===== src/rtl/uart_rx_fifo.sv =====
// rtl/uart_rx_fifo.sv - UART receive byte buffer with FWFT read port and drop tracking
//
// Purpose: buffers completed UART frames (data byte + framing-error flag) written
// by the RX controller and hands them to a consumer through a first-word-fall-through
// valid/ready port. Because the serial line cannot be back-pressured, frames that
// arrive while the buffer is full are dropped and counted.
//
// Ports:
//   clock        - system clock, all state updates on rising edge
//   reset        - synchronous active-high clear of pointers, count and drop state
//   wr_valid     - one-cycle strobe: frame complete
//   wr_data      - received byte, sampled with wr_valid
//   wr_frame_err - stop bit was low for this frame, sampled with wr_valid
//   rd_data      - byte at head of buffer
//   rd_frame_err - framing-error flag stored with head byte
//   rd_valid     - buffer not empty
//   rd_ready     - consumer accepts head (pop when rd_valid & rd_ready)
//   count        - occupied entries, 0..DEPTH
//   full         - count == DEPTH
//   overflow     - sticky: at least one frame dropped since last clear
//   ovf_clr      - clears overflow and drop_count
//   drop_count   - saturating count of dropped frames

module uart_rx_fifo #(
  parameter int DATA_WIDTH = 8,
  parameter int DEPTH      = 16,
  parameter int DROP_W     = 8
) (
  input  logic                       clock,
  input  logic                       reset,
  input  logic                       wr_valid,
  input  logic [DATA_WIDTH-1:0]      wr_data,
  input  logic                       wr_frame_err,
  output logic [DATA_WIDTH-1:0]      rd_data,
  output logic                       rd_frame_err,
  output logic                       rd_valid,
  input  logic                       rd_ready,
  output logic [$clog2(DEPTH):0]     count,
  output logic                       full,
  output logic                       overflow,
  input  logic                       ovf_clr,
  output logic [DROP_W-1:0]          drop_count
);

  localparam int PW = $clog2(DEPTH);
  localparam int CW = PW + 1;
  localparam int EW = DATA_WIDTH + 1;

  // Each entry is {frame_err, data}.
  logic [EW-1:0]     mem_q [DEPTH];

  logic [PW-1:0]     wr_ptr_q, wr_ptr_d;
  logic [PW-1:0]     rd_ptr_q, rd_ptr_d;
  logic [CW-1:0]     count_q, count_d;
  logic              overflow_q, overflow_d;
  logic [DROP_W-1:0] drop_q, drop_d;

  logic              empty;
  logic              is_full;
  logic              pop;
  logic              push;
  logic              drop;

  assign empty   = (count_q == '0);
  assign is_full = (count_q == CW'(DEPTH));

  // A pop frees a slot in the same cycle, so a full buffer still accepts a write
  // when the consumer is reading.
  assign pop  = !empty && rd_ready;
  assign push = wr_valid && (!is_full || pop);
  assign drop = wr_valid && is_full && !pop;

  always_comb begin
    wr_ptr_d   = wr_ptr_q;
    rd_ptr_d   = rd_ptr_q;
    count_d    = count_q;
    overflow_d = overflow_q;
    drop_d     = drop_q;

    if (push) begin
      wr_ptr_d = wr_ptr_q + PW'(1);
    end
    if (pop) begin
      rd_ptr_d = rd_ptr_q + PW'(1);
    end

    case ({push, pop})
      2'b10:   count_d = count_q + CW'(1);
      2'b01:   count_d = count_q - CW'(1);
      default: count_d = count_q;
    endcase

    // A drop in the same cycle as a clear wins and restarts the count at one.
    if (drop) begin
      overflow_d = 1'b1;
      if (ovf_clr) begin
        drop_d = DROP_W'(1);
      end else if (drop_q != '1) begin
        drop_d = drop_q + DROP_W'(1);
      end
    end else if (ovf_clr) begin
      overflow_d = 1'b0;
      drop_d     = '0;
    end
  end

  always_ff @(posedge clock) begin
    if (reset) begin
      wr_ptr_q   <= '0;
      rd_ptr_q   <= '0;
      count_q    <= '0;
      overflow_q <= 1'b0;
      drop_q     <= '0;
    end else begin
      wr_ptr_q   <= wr_ptr_d;
      rd_ptr_q   <= rd_ptr_d;
      count_q    <= count_d;
      overflow_q <= overflow_d;
      drop_q     <= drop_d;
    end
  end

  // Storage is never cleared; stale entries are unreachable once the pointers reset.
  always_ff @(posedge clock) begin
    if (push && !reset) begin
      mem_q[wr_ptr_q] <= {wr_frame_err, wr_data};
    end
  end

  assign rd_data      = mem_q[rd_ptr_q][DATA_WIDTH-1:0];
  assign rd_frame_err = mem_q[rd_ptr_q][DATA_WIDTH];
  assign rd_valid     = !empty;
  assign count        = count_q;
  assign full         = is_full;
  assign overflow     = overflow_q;
  assign drop_count   = drop_q;

endmodule


===== config.mk =====
export PLATFORM = asap7
export DESIGN_NAME = uart_rx_fifo
export DESIGN_NICKNAME = d
export VERILOG_FILES = /design/src/rtl/uart_rx_fifo.sv
export SDC_FILE = /design/constraint.sdc
export NUM_CORES = 1
export LEC_CHECK = 0
export BUFFER_PORTS_ARGS = -buffer_cell BUFx4_ASAP7_75t_R
export CELL_PAD_IN_SITES_DETAIL_PLACEMENT = 0
export CELL_PAD_IN_SITES_GLOBAL_PLACEMENT = 1
export CORE_ASPECT_RATIO = 0.9
export CORE_MARGIN = 1.5
export CORE_UTILIZATION = 44
export CORNER = TC
export DETAILED_ROUTE_END_ITERATION = 10
export HOLD_SLACK_MARGIN = 5.0
export PLACE_DENSITY_LB_ADDON = 0.1
export SLEW_MARGIN = 25
export SYNTH_ARGS = -nofsm -noshare
export SYNTH_HDL_FRONTEND = slang
export SYNTH_SLANG_ARGS = --single-unit

===== constraint.sdc =====
# times in ps, capacitances in fF
create_clock -name clock -period 770 [get_ports clock]
set_input_delay 154 -clock clock [delete_from_list [all_inputs] [get_ports clock]]
set_output_delay 154 -clock clock [all_outputs]
set_load 2 [all_outputs]

Word-level counts from Yosys, hierarchy flattened
Memories as Yosys holds them, arrays and structs flattened. A register that Yosys moved wholly into a read port is not among the register bits.
Cells that the tools add are included.
{"block": "totals", "input_bits": 14, "word_cells": 41, "mem_bits_rw": 144, "mem_count": 1, "ff_bits": 22, "out_inout_bits": 25}
{"memory": "mem_q", "words": 16, "word_bits": 9, "rd": 1, "rd_ports_with_merged_regs": 1, "wr": 1, "line_no": "50", "source": "logic [EW-1:0] mem_q [DEPTH];"}
{"block": "op_classes", "eq_ne": 4, "add_sub_neg": 5, "mux": 11, "reduce_logical": 15}
{"operator": "8-bit 2-to-1 mux", "count": 4}
{"operator": "5-bit one-hot mux with 2 select lines", "count": 1}
{"operator": "4-bit by 1-bit adder with 4-bit output (second input constant)", "count": 2}
{"operator": "8-bit by 1-bit adder with 8-bit output (second input constant)", "count": 1}
{"operator": "4-bit 2-to-1 mux", "count": 2}
{"operator": "8-bit != test (second input constant)", "count": 1}
{"operator": "2-bit nonzero test", "count": 3}
{"operator": "5-bit by 1-bit adder with 5-bit output (second input constant)", "count": 1}
{"operator": "5-bit == test (second input constant)", "count": 1}
{"operator": "1-bit logical AND", "count": 5}
{"operator": "5-bit logical NOT", "count": 1}
{"operator": "5-bit by 1-bit subtractor with 5-bit output (second input constant)", "count": 1}
{"operator": "1-bit logical NOT", "count": 4}
{"operator": "1-bit 2-to-1 mux", "count": 4}
{"operator": "2-bit by 1-bit == test with 1-bit output (second input constant)", "count": 1}
{"operator": "2-bit == test (second input constant)", "count": 1}
{"operator": "2-bit AND reduction", "count": 1}
{"operator": "1-bit logical OR", "count": 1}

Logic depth before layout (Yosys ltp)
Gate-level depths: netlist of the first run.
{"block": "depth", "depth_word": 8, "mapped_depth": 12, "ltp_nobuf": 11}

Worst setup path after synthesis of the first run
Ideal clock, no wire load.
{"block": "synth_path", "kind": "input -> register", "startpoint": "input port wr_valid", "endpoint": "register count_q[3] (netlist: count[3])", "path_stages": 10, "required_ps": 752.7, "t_arrival_ps": 441.2, "setup_ps": 17.3, "n_path_buf": 1, "path_slack_ps": 311.5, "cell_sequence": "BUFx3 -> OR3x1 -> INVx1 -> FAx1 -> INVx1 -> FAx1 -> OR4x2 -> OA211x2 -> XNOR2x2 -> AND2x2"}
{"block": "synth_via", "elab_chain_len": 3, "word_cells_on_any_way": 5, "classes_between": "2 x eq/ne; 1 x mux; 2 x reduce/logical"}
{"element": "from (decl)", "line_no": "31", "source": "input logic wr_valid,"}
{"element": "1-bit logical AND (*)", "line_no": "70", "source": "assign push = wr_valid && (!is_full || pop);"}
{"element": "2-bit by 1-bit == test with 1-bit output / 2-bit == test (equally long branches)", "line_no": "87", "source": "case ({push, pop})"}
{"element": "5-bit one-hot mux with 2 select lines / 2-bit nonzero test (equally long branches)"}
{"element": "to (signal assigned)", "line_no": "117", "source": "count_q <= count_d;"}
{"element": "to (decl)", "line_no": "54", "source": "logic [CW-1:0] count_q, count_d;"}
Mark *: on every way between the ends. The rest lies on a longest branch, timed or not.
A chain may end at the register's enable or synchronous reset.

==> results of run 1 <==
-- sequential cells by signal, indices dropped and copies added (netlist names), named ones only --
name and count:
count 5, drop_count 8, overflow 1, mem_q 144
wr_ptr_q 4, rd_ptr_q 4
-- layout make-up --
class / count / share of cell area (%)
flip-flops and latches: 170 / 39.7
inverters: 92 / 3.27
clock buffers: 23 / 3.65
repair buffers: 40 / 3.29
well taps: 114 / 2.66
multi-input cells: 604 / 46.7
clock inverters: 9 / 0.723
-- cell usage in the layout (no fill, tap or decap), types with 3 or more instances in the layout --
| cell | instances |
|---|---|
| DFFHQNx1 | 168 |
| AO21x1 | 152 |
| NOR2x1 | 151 |
| INVx1 | 90 |
| NAND2x1 | 69 |
| OA211x2 | 67 |
| BUFx4 | 39 |
| OR3x1 | 27 |
| AO21x2 | 21 |
| AND3x1 | 19 |
| BUFx10 | 18 |
| OAI21x1 | 14 |
| OA21x2 | 14 |
| OR2x2 | 12 |
| AND2x4 | 10 |
| AND2x2 | 8 |
| AND4x2 | 5 |
| AND4x1 | 5 |
| XNOR2x2 | 5 |
| INVx6 | 5 |
| AOI211x1 | 4 |
| NAND3x1 | 3 |
| OR4x1 | 3 |
| AOI21x1 | 3 |
| BUFx4f | 3 |
| INVx3 | 3 |
-- critical path: stages (launching register included) --
cell	delay [ps]
DFFHQNx3	125
BUFx6f	65
OA211x2	68
OR3x1	29
AND3x1	17
AO21x1	22
BUFx4	28
-- layer usage --
metal / up-vias / GRT usage (%)
M1: 3064 / -
M2: 4217 / 18.6
M3: 272 / 15.1
M4: 27 / 2.56
M5: 0 / 1.15
M6: 0 / 0
M7: - / 0
-- power breakdown --
group / internal (mW) / switching, mW / total, mW
logic: 0.154 / 0.130 / 0.284
registers: 0.327 / 0.0386 / 0.366
clock network: 0.128 / 0.107 / 0.235
total: 0.610 / 0.276 / 0.885
-- worst max path at each step --
stage	cells past startpoint	endpoint	slack (ps)
floorplan	10	count[3]	311
global placement	6	rd_data[1]	252
detailed placement	6	rd_data[3]	251
CTS	6	rd_data[3]	157
global route	6	rd_data[1]	142
finish	6	rd_data[1]	153
-- stage by stage --
step                      util [%]  setup WS [ps]
after detailed placement      45.1            251
after global placement        45.1            252
after floorplan                  -            311
after global routing          47.1            142
final                         47.1            153
after CTS                     47.1            157
-- kinds of logic (layout without fill, tap and decap cells) --
logic type               after synthesis  after routing
AND/OR/NAND/NOR                      320            320
AO/OA/AOI/OAI                        275            275
flip-flops                           170            170
buffers and inverters                156            164
XOR/XNOR                               7              7
adder cells (fa/ha/maj)                2              2
==> metrics.md, run 1 <==
| Metric | Value |
|---|---|
| Status | `complete, no violations` |
| Relative slew slack | `44.5%` |
| Sequential element share of the synthesized area | `41.9%` |
| Fmax | `1.62 GHz` |
| Slew @ Worst Pin | `177 ps` |
| Critical path class | `reg -> out` |
| # nets final | `941` |
| Synth top area share | `41.9%` |
| GRT Total Usage | `7.69%` |
| Netlist cell types | `35` |
| Sequential cell area | `49.6 sq um` |
| Main synth FF type | `DFFHQNx1` |
| CTS buffer count | `17` |
| CTS root buf | `BUFx4` |
| Worst setup EP type | `output pin` |
| Drt pass-1 iters | `3` |
| Top post-synthesis cells by area | `DFFHQNx1 42%, AO21x1 11%, NOR2x1 11%, OA211x2 6.6%, NAND2x1 5.1%` |
| Site row count | `57` |
| M4 WL | `168 um` |
| DR vias/cell | `7.21` |
| WHS Endpoint | `drop_count[7]` |
| Crit path arrival time | `463 ps` |
| R2R setup slack | `328 ps` |
| Die area | `376 sq um` |
| Remaining global-route overflow | `0` |
| Synth area leader | `DFFHQNx1` |
| Synthesized area per cell | `0.127 sq um` |
| Post-synth top cells | `170 x DFFHQNx1, 152 x AO21x1, 151 x NOR2x1` |
| CP required | `616 ps` |
| Dpl cell area | `120 sq um` |
| Final Hold Fails | `0` |
| CTS sink cnt | `170` |
| Startpoint types | `flop` |
| First-pass GRT wire length | `3690 um` |
| Reg2reg start | `count[4]` |
| Die W | `20.3 um` |
| XOR/XNOR Fraction of Synth Area | `0.949%` |
| Fraction of the mapped netlist area in adder cells | `0.345%` |
| Starting Density | `44.6%` |
| Clock transition at path regs | `17 ps` |
| Clock Latency Late Sink | `88 ps` |
| Ys Warns | `1` |
| M3 WL | `1120 um` |
| Hold-fix buffers at CTS | `0` |
| Net Count, Synth | `946` |
| Max VDD drop | `0.00266 V` |
| H-Tree Level Count | `4` |
| Ys async rst share | `0%` |
| Gpl congestion | `0.552` |
| CTS tree | `built` |
| Layout fillers | `1334` |
| Compound-gate portion of the synthesized area | `23.1%` |
| Drt initial violations | `131` |
| Worst reg-to-reg path cell count | `11` |
| Footprint of the multi-input gates | `58.4 sq um` |
| Max_cap viols | `0` |
| Worst min path class | `reg -> reg` |
| Crit-path max FO | `69` |
| Leak | `116 nW` |
| Synth Cell Area | `118 sq um` |
| Worst hold slack | `66.3 ps` |
| Vias in the first global route | `7051` |
| Top layer in use | `M5` |
| Largest net degree at the start of global routing | `70` |
| Post-Syn Instances | `930` |
| Postcts setup bufs | `0` |
| Period utilization | `80.1%` |
| Post-detail-place hpwl | `1560 um` |
| Cells after DPL | `1020` |
| Clk buf depth | `2` |
| Main combinational cell family by area after synthesis | `simple AND/OR/NAND/NOR gates` |
| Non-Filler Instances | `1052` |
| Vias | `7580` |
| # port buffers | `38` |
| ANT nets after route | `0` |
| Tot Pwr | `885 uW` |
| RSZ-0062 raised after global routing | `no` |
| Post-synthesis to final-layout area growth | `5.68%` |
| Core ar. | `265 sq um` |
| Setup TNS | `0 ps` |
| # diodes | `0` |
| Critical R2R Capture | `count[3]` |
| Hold path start | `drop_count[7]` |
| # setup viols final | `0` |
| PD cells | `7080 mW/mm^2` |
| Fin crit period | `617 ps` |
| Count leader, synth | `DFFHQNx1` |
| Wire per inst | `2.25 um` |
| DRT M2 WL | `1060 um` |
| Min-Delay Path Depth | `1` |
| Synth Register Bits | `170` |
| Residual DRC | `0` |
| Routed wire length | `2370 um` |
| Clock Skews | `7.79 ps` |
| Simple-Gate Fraction of Synth Area | `24.9%` |
| Share of layout cells above drive strength 1 | `23.9%` |
| Io pins | `39` |
| Final max-slew violation count | `0` |
| Finished Cell Area | `125 sq um` |
| Post-CTS sizing | `0` |
| Die Span Y | `18.6 um` |
Note: power is estimated with default switching activity, not from simulation.
==> run 2, diff against run 1 <==
--- a/config.mk
+++ b/config.mk
@@ -5,6 +5,7 @@
 export SDC_FILE = /design/constraint.sdc
 export NUM_CORES = 1
 export LEC_CHECK = 0
+export ABC_AREA = 1
 export BUFFER_PORTS_ARGS = -buffer_cell BUFx4_ASAP7_75t_R
 export CELL_PAD_IN_SITES_DETAIL_PLACEMENT = 0
 export CELL_PAD_IN_SITES_GLOBAL_PLACEMENT = 1
==> constraint.sdc (replaced) <==
# times in ps, capacitances in fF
create_clock -name clock -period 560 [get_ports clock]
set_input_delay 112 -clock clock [delete_from_list [all_inputs] [get_ports clock]]
set_output_delay 112 -clock clock [all_outputs]
set_load 2 [all_outputs]
==> run 2 against run 1 <==
Non-clock buffer count is 22 higher. Critical path type unchanged. Critical path depth is 2 higher. Global-route usage hardly changed.
==> metrics.md, run 2 <==
| Metric | Value |
|---|---|
| Count leader, synth | `DFFHQNx1` |
| Delay-heaviest family, CP | `buffers and inverters` |
| M4 WL | `157 um (-6.5%)` |
| Postcts setup bufs | `0 (unchanged)` |
| CTS buffer count | `17 (unchanged)` |
| # nets final | `1073 (+14%)` |
| XOR/XNOR Fraction of Synth Area | `1.20% (+0.25 points)` |
| Worst-path cell chain | `BUFx3, AO21x1, AO21x1, AND2x2, AOI21x1, NAND2x1, NAND2x1, BUFx4` |
| Synth area leader | `DFFHQNx1` |
| Drt pass-1 iters | `3 (unchanged)` |
| Fraction of the mapped netlist area in adder cells | `0.278% (-0.068 points)` |
| Worst setup EP type | `output pin` |
| Main combinational cell family by area after synthesis | `simple AND/OR/NAND/NOR gates` |
| Startpoint types | `flop` |
| M3 WL | `1390 um (+24%)` |
| Crit path arrival time | `422 ps (-41 ps)` |
| CP required | `448 ps (-168 ps)` |
| Number of flip-flops in the largest register | `144 (unchanged)` |
| Sequential cell area | `49.6 sq um (about the same)` |
| Hold path start | `reset` |
| Io pins | `39 (unchanged)` |
| First-pass GRT wire length | `4430 um (+20%)` |
| Ys async rst share | `0% (unchanged)` |
| Net Count, Synth | `1100 (+16%)` |
| Cells after DPL | `1164 (+14%)` |
| Worst min path class | `in -> reg` |
| CP max stage cell | `BUFx3` |
| Most common cell after layout, fill and taps aside | `DFFHQNx1` |
| Period utilization | `95.4%` |
| Wire per inst | `2.37 um (+5.3%)` |
| DRT M2 WL | `1240 um (+17%)` |
| Crit-path max FO | `70 (+1.4%)` |
| Max_cap viols | `0 (unchanged)` |
| Residual DRC | `0 (unchanged)` |
| Status | `complete, no violations` |
| Commonest non-fill, non-tap cells in the layout | `169 x DFFHQNx1, 155 x OA21x2, 145 x NOR3x1` |
| Fin crit period | `534 ps` |
| Core ar. | `327 sq um (+23%)` |
| Share of layout cells above drive strength 1 | `30.0% (+6.1 points)` |
| Site row count | `63 (+11%)` |
| Vias | `8864 (+17%)` |
| Final max-slew violation count | `0 (unchanged)` |
| Max incr delay on CP | `81 ps (-44 ps)` |
| Post-detail-place hpwl | `1690 um (+8.5%)` |
| Die Span Y | `20.3 um (+9.7%)` |
| Hold-fix buffers at CTS | `0 (unchanged)` |
| Leak | `138 nW (+20%)` |
| Footprint of the multi-input gates | `86.8 sq um (+49%)` |
| Clock transition at path regs | `18 ps (about the same)` |
| Max VDD drop | `0.00379 V (+42%)` |
| Netlist cell types | `27 (-23%)` |
| Fmax | `1.87 GHz` |
| Sequential element share of the synthesized area | `33.7% (-8.2 points)` |
| # setup viols final | `0 (unchanged)` |
| Gpl congestion | `0.528 (-4.2%)` |
| Reg2reg start | `count[4]` |
| # port buffers | `38 (unchanged)` |
| Drt initial violations | `100 (-24%)` |
| Critical path class | `reg -> out` |
| Synth Cell Area | `147 sq um (+24%)` |
| H-Tree Level Count | `4 (unchanged)` |
| Top reg by flops | `mem_q` |
| Post-CTS sizing | `0 (unchanged)` |
| GRT Total Usage | `7.64% (-0.048 points)` |
| Synth Register Bits | `170 (unchanged)` |
| Largest net degree at the start of global routing | `73 (+4.3%)` |
| DR vias/cell | `7.41 (+2.9%)` |
| CTS sink cnt | `170 (unchanged)` |
| Clock Skews | `6.01 ps (-1.78 ps)` |
| Top post-synthesis cells by area | `DFFHQNx1 34%, NOR3x1 16%, OA21x2 11%, NOR2x1 7.4%, AO21x1 7.1%` |
| Clock Latency Late Sink | `86 ps (-2 ps)` |
| Post-synthesis to final-layout area growth | `5.28%` |
| Setup TNS | `0 ps (unchanged)` |
| Synth top area share | `33.7% (-8.2 points)` |
| Crit path buf inv count | `2 (unchanged)` |
| # diodes | `0 (unchanged)` |
| Main synth FF type | `DFFHQNx1` |
| Simple-Gate Fraction of Synth Area | `34.8% (+9.8 points)` |
| Compound-gate portion of the synthesized area | `22.8% (-0.33 points)` |
| Routed wire length | `2830 um (+20%)` |
| Clk buf depth | `2 (unchanged)` |
| Non-Filler Instances | `1196 (+14%)` |
| PD cells | `8330 mW/mm^2 (+18%)` |
| Die area | `453 sq um (+20%)` |
| Ys Warns | `1 (unchanged)` |
| Remaining global-route overflow | `0 (unchanged)` |
| RSZ-0062 raised after global routing | `no` |
| CTS root buf | `BUFx4` |
| Vias in the first global route | `8172 (+16%)` |
| ANT nets after route | `0 (unchanged)` |
| Final Hold Fails | `0 (unchanged)` |
| Post-Syn Instances | `1084 (+17%)` |
| Die W | `22.3 um (+9.8%)` |
| Layout fillers | `1640 (+23%)` |
| Slew @ Worst Pin | `240 ps (+63.0 ps)` |
| Synthesized area per cell | `0.136 sq um (+6.7%)` |
| Post-synth top cells | `170 x DFFHQNx1, 155 x OA21x2, 145 x NOR3x1` |
| Relative slew slack | `24.8% (-20 points)` |
| Starting Density | `45.0% (+0.37 points)` |
| CTS tree | `built` |
==> run 2: cell types whose count changed in the layout (fill, tap and decap cells not counted), moves of 13 or more <==
| cell | delta |
|---|---|
| AND3x1 | -13 |
| AO21x2 | -21 |
| OA21x2 | +141 |
| NOR3x1 | +144 |
| OA211x2 | -67 |
| NOR2x1 | -26 |
| NOR2x2 | +33 |
| AO21x1 | -32 |
| INVx1 | -60 |
| AOI21x1 | +56 |
==> run 2: path summary, 6_finish.rpt <==
kind / endpoint / slack, ps / cells after the start
worst max-delay path: rd_data[3] / 26 / 8
worst min-delay path: count[2] / 58 / 2
worst max register to register: mem_q[8][3] / 157 / 6
worst min register to register: mem_q[3][7] / 65 / 2
==> run 2: final cells by class <==
class	count	area share, %
multi-input cells	774	56.1
flip-flops and latches	170	32.0
repair buffers	62	4.27
clock buffers	28	4.12
well taps	126	2.37
inverters	32	0.932
clock inverters	4	0.188
==> run 2: stage by stage <==
step	area, sq um	worst slack (ps)	hold slack (ps)	total power [mW]	util [%]
final	155	26.0	57.7	1.29	47.4
after global routing	155	4.98	51.6	1.33	47.4
after CTS	155	19.6	53.9	1.30	47.4
after detailed placement	148	109	65.2	0.924	45.3
after global placement	148	111	64.8	0.925	45.3
after floorplan	147	161	63.7	0.852	-
==> run 2: logic make-up after synthesis <==
group,count (synthesis)
adder cells (fa/ha/maj),2
AND/OR/NAND/NOR,424
AO/OA/AOI/OAI,337
buffers and inverters,140
XOR/XNOR,11
flip-flops,170
==> run 2: power by group <==
group	internal (mW)	total, mW	switching, mW
registers	0.435	0.464	0.0295
clock network	0.243	0.385	0.142
logic	0.197	0.441	0.244
total	0.874	1.29	0.416
==> run 2: metal layers <==
layer / GRT usage, % / part of all wire, % / vias up
M6: 0 / 0 / 0
M3: 15.3 / 49 / 236
M7: 0 / 0 / -
M1: - / - / 3580
M2: 17.9 / 44 / 4991
M5: 1.36 / 1.7 / 0
M4: 2.39 / 5.5 / 57
==> run 3, diff against run 2 <==
--- a/config.mk
+++ b/config.mk
@@ -15,7 +15,7 @@
 export CORNER = TC
 export DETAILED_ROUTE_END_ITERATION = 10
 export HOLD_SLACK_MARGIN = 5.0
-export PLACE_DENSITY_LB_ADDON = 0.1
+export PLACE_DENSITY = 0.83
 export SLEW_MARGIN = 25
 export SYNTH_ARGS = -nofsm -noshare
 export SYNTH_HDL_FRONTEND = slang
==> run 3 against run 2 <==
Sequential power hardly changed. Wire length is 10% lower. Non-clock buffer count is 4 lower. Global-route usage is 0.70 points lower. Clock skew is 0.39 ps lower. Count of clock-buffer cells in the layout is 3 lower. Worst hold slack better by 0.88 ps. Via count is 1.0% lower. Fmax is 0.16% lower. Register-to-register slack hardly changed. Worst setup slack worse by 0.84 ps. Core utilization is 0.14 points lower. Largest power group unchanged. Highest routed layer unchanged.
==> metrics.md, run 3 (same netlist as run 2, synthesis figures left out) <==
| Metric | Value |
|---|---|
| Die area | `453 sq um (unchanged)` |
| CTS root buf | `BUFx4` |
| Crit path arrival time | `423 ps (about the same)` |
| Setup TNS | `0 ps (unchanged)` |
| # diodes | `0 (unchanged)` |
| Slew @ Worst Pin | `256 ps (+15.3 ps)` |
| Vias | `8774 (-1.0%)` |
| Routed wire length | `2550 um (-10%)` |
| M4 WL | `162 um (+3.2%)` |
| Max VDD drop | `0.00279 V (-26%)` |
| Clock Latency Late Sink | `86 ps (about the same)` |
| Core ar. | `327 sq um (unchanged)` |
| Postcts setup bufs | `0 (unchanged)` |
| Reg2reg start | `count[3]` |
| Startpoint types | `flop` |
| Drt pass-1 iters | `4 (+1)` |
| Clock Skews | `5.63 ps (-0.388 ps)` |
| Starting Density | `45.0% (unchanged)` |
| Fmax | `1.87 GHz (-0.16%)` |
| Drt initial violations | `154 (+54%)` |
| R2R setup slack | `158 ps (about the same)` |
| Hold path start | `reset` |
| Vias in the first global route | `8261 (+1.1%)` |
| First-pass GRT wire length | `4160 um (-6.1%)` |
| Critical R2R Capture | `count[3]` |
| Clk buf depth | `2 (unchanged)` |
| Crit-path max FO | `70 (unchanged)` |
| Worst-path cell chain | `BUFx3, AO21x1, AO21x1, AND2x2, AOI21x1, NAND2x1, NAND2x1, BUFx4` |
| Remaining global-route overflow | `0 (unchanged)` |
| Cells after DPL | `1160 (-0.34%)` |
| Post-CTS sizing | `0 (unchanged)` |
| Top reg by flops | `mem_q` |
| CTS buffer count | `17 (unchanged)` |
| Hold-fix buffers at CTS | `0 (unchanged)` |
| CTS tree | `built` |
| Worst min path class | `in -> reg` |
| Leak | `137 nW (-0.97%)` |
| Dpl cell area | `148 sq um (-0.12%)` |
| Site row count | `63 (unchanged)` |
| Gpl congestion | `0.526 (-0.34%)` |
| Wire per inst | `2.14 um (-9.7%)` |
| Most common cell after layout, fill and taps aside | `DFFHQNx1` |
| H-Tree Level Count | `4 (unchanged)` |
| Status | `complete, no violations` |
| Die Span Y | `20.3 um (unchanged)` |
| PD cells | `8080 mW/mm^2 (-3.0%)` |
| DRT M2 WL | `1110 um (-10%)` |
| Relative slew slack | `20.1% (-4.8 points)` |
| Max incr delay on CP | `63 ps (-18 ps)` |
| GRT Total Usage | `6.94% (-0.70 points)` |
| Largest net degree at the start of global routing | `73 (unchanged)` |
| Io pins | `39 (unchanged)` |
| # port buffers | `38 (unchanged)` |
| Post-detail-place hpwl | `1540 um (-8.8%)` |
| Period utilization | `95.5% (+0.15 points)` |
| Residual DRC | `0 (unchanged)` |
| # nets final | `1069 (-0.37%)` |
| Final Hold Fails | `0 (unchanged)` |
| # setup viols final | `0 (unchanged)` |
| Non-Filler Instances | `1192 (-0.33%)` |
| Fin crit period | `535 ps (+0.835 ps)` |
| CP required | `448 ps (about the same)` |
| ANT nets after route | `0 (unchanged)` |
| Clock transition at path regs | `17 ps (about the same)` |
| Max_cap viols | `0 (unchanged)` |
| Commonest non-fill, non-tap cells in the layout | `169 x DFFHQNx1, 155 x OA21x2, 145 x NOR3x1` |
| Min-Delay Path Depth | `2 (unchanged)` |
| RSZ-0062 raised after global routing | `no` |
| CTS sink cnt | `170 (unchanged)` |
| CP max stage cell | `BUFx3` |
| Number of flip-flops in the largest register | `144 (unchanged)` |
| WHS Endpoint | `overflow` |
| DR vias/cell | `7.36 (-0.68%)` |
| Finished Cell Area | `154 sq um (-0.29%)` |
| Worst setup EP type | `output pin` |
| Worst reg-to-reg path cell count | `12 (+6)` |
| M3 WL | `1210 um (-13%)` |
| Critical path class | `reg -> out` |
| Die W | `22.3 um (unchanged)` |
| Final max-slew violation count | `0 (unchanged)` |
| Share of layout cells above drive strength 1 | `29.7% (-0.26 points)` |
| Post-synthesis to final-layout area growth | `4.98%` |
## run 3: changes by cell type in the layout (fill, tap and decap cells not counted), moves of 2 or more
cell | previous run | this run
BUFx4f | 3 | 5
INVx5 | 0 | 3
BUFx3 | 13 | 9
CKINVDCx5p33 | 0 | 2
BUFx6f | 11 | 8
INVx3 | 5 | 2
BUFx24 | 5 | 3
## run 3: worst max-delay path by stage
stage | cells after the start | from | end
final | 8 | flop | rd_data[4]
after global placement | 12 | rd_ready | count[3]
after CTS | 8 | flop | rd_data[7]
after floorplan | 11 | rd_ready | count[3]
after detailed placement | 12 | rd_ready | count[3]
after global routing | 8 | flop | rd_data[4]
## run 3: power by group
| part | total (mW) | internal, mW | leakage [nW] | switching [mW] |
|---|---|---|---|---|
| Combinational | 0.433 | 0.195 | 91.6 | 0.239 |
| Clock | 0.351 | 0.202 | 8.76 | 0.149 |
| Sequential | 0.464 | 0.434 | 36.8 | 0.0293 |
## run 3: area by class of cell
cell class | count | area [sq um]
fillers | 1553 | 173
multi-input cells | 774 | 86.8
flip-flops and latches | 170 | 49.6
repair buffers | 58 | 6.44
clock buffers | 25 | 5.26
well taps | 126 | 3.67
inverters | 32 | 1.44
clock inverters | 7 | 1.14
## run 3: per-layer routing
metal / vias up / share of wire, % / GRT usage [%]
M1: 3569 / - / -
M2: 4900 / 44 / 16.6
M3: 266 / 47 / 13.3
M4: 39 / 6.4 / 2.10
M5: 0 / 2.6 / 1.81
M6: 0 / 0 / 0
M7: - / 0 / 0
## run 3: critical path: cells and delay by family (launching register included)
family,cells,cell delay (ps)
flip-flops,1,63
AND/OR/NAND/NOR,3,52
buffers and inverters,2,90
AO/OA/AOI/OAI,3,84
## run 3: stage by stage
| stage | hold slack [ps] | util (%) | setup slack (ps) | total power, mW |
|---|---|---|---|---|
| after CTS | 56.1 | 47.2 | 35.6 | 1.26 |
| after global placement | 65.0 | 45.3 | 120 | 0.912 |
| after floorplan | 63.7 | - | 161 | 0.852 |
| after global routing | 53.2 | 47.2 | 21.9 | 1.29 |
| final | 58.6 | 47.2 | 25.2 | 1.25 |
| after detailed placement | 65.2 | 45.3 | 113 | 0.915 |
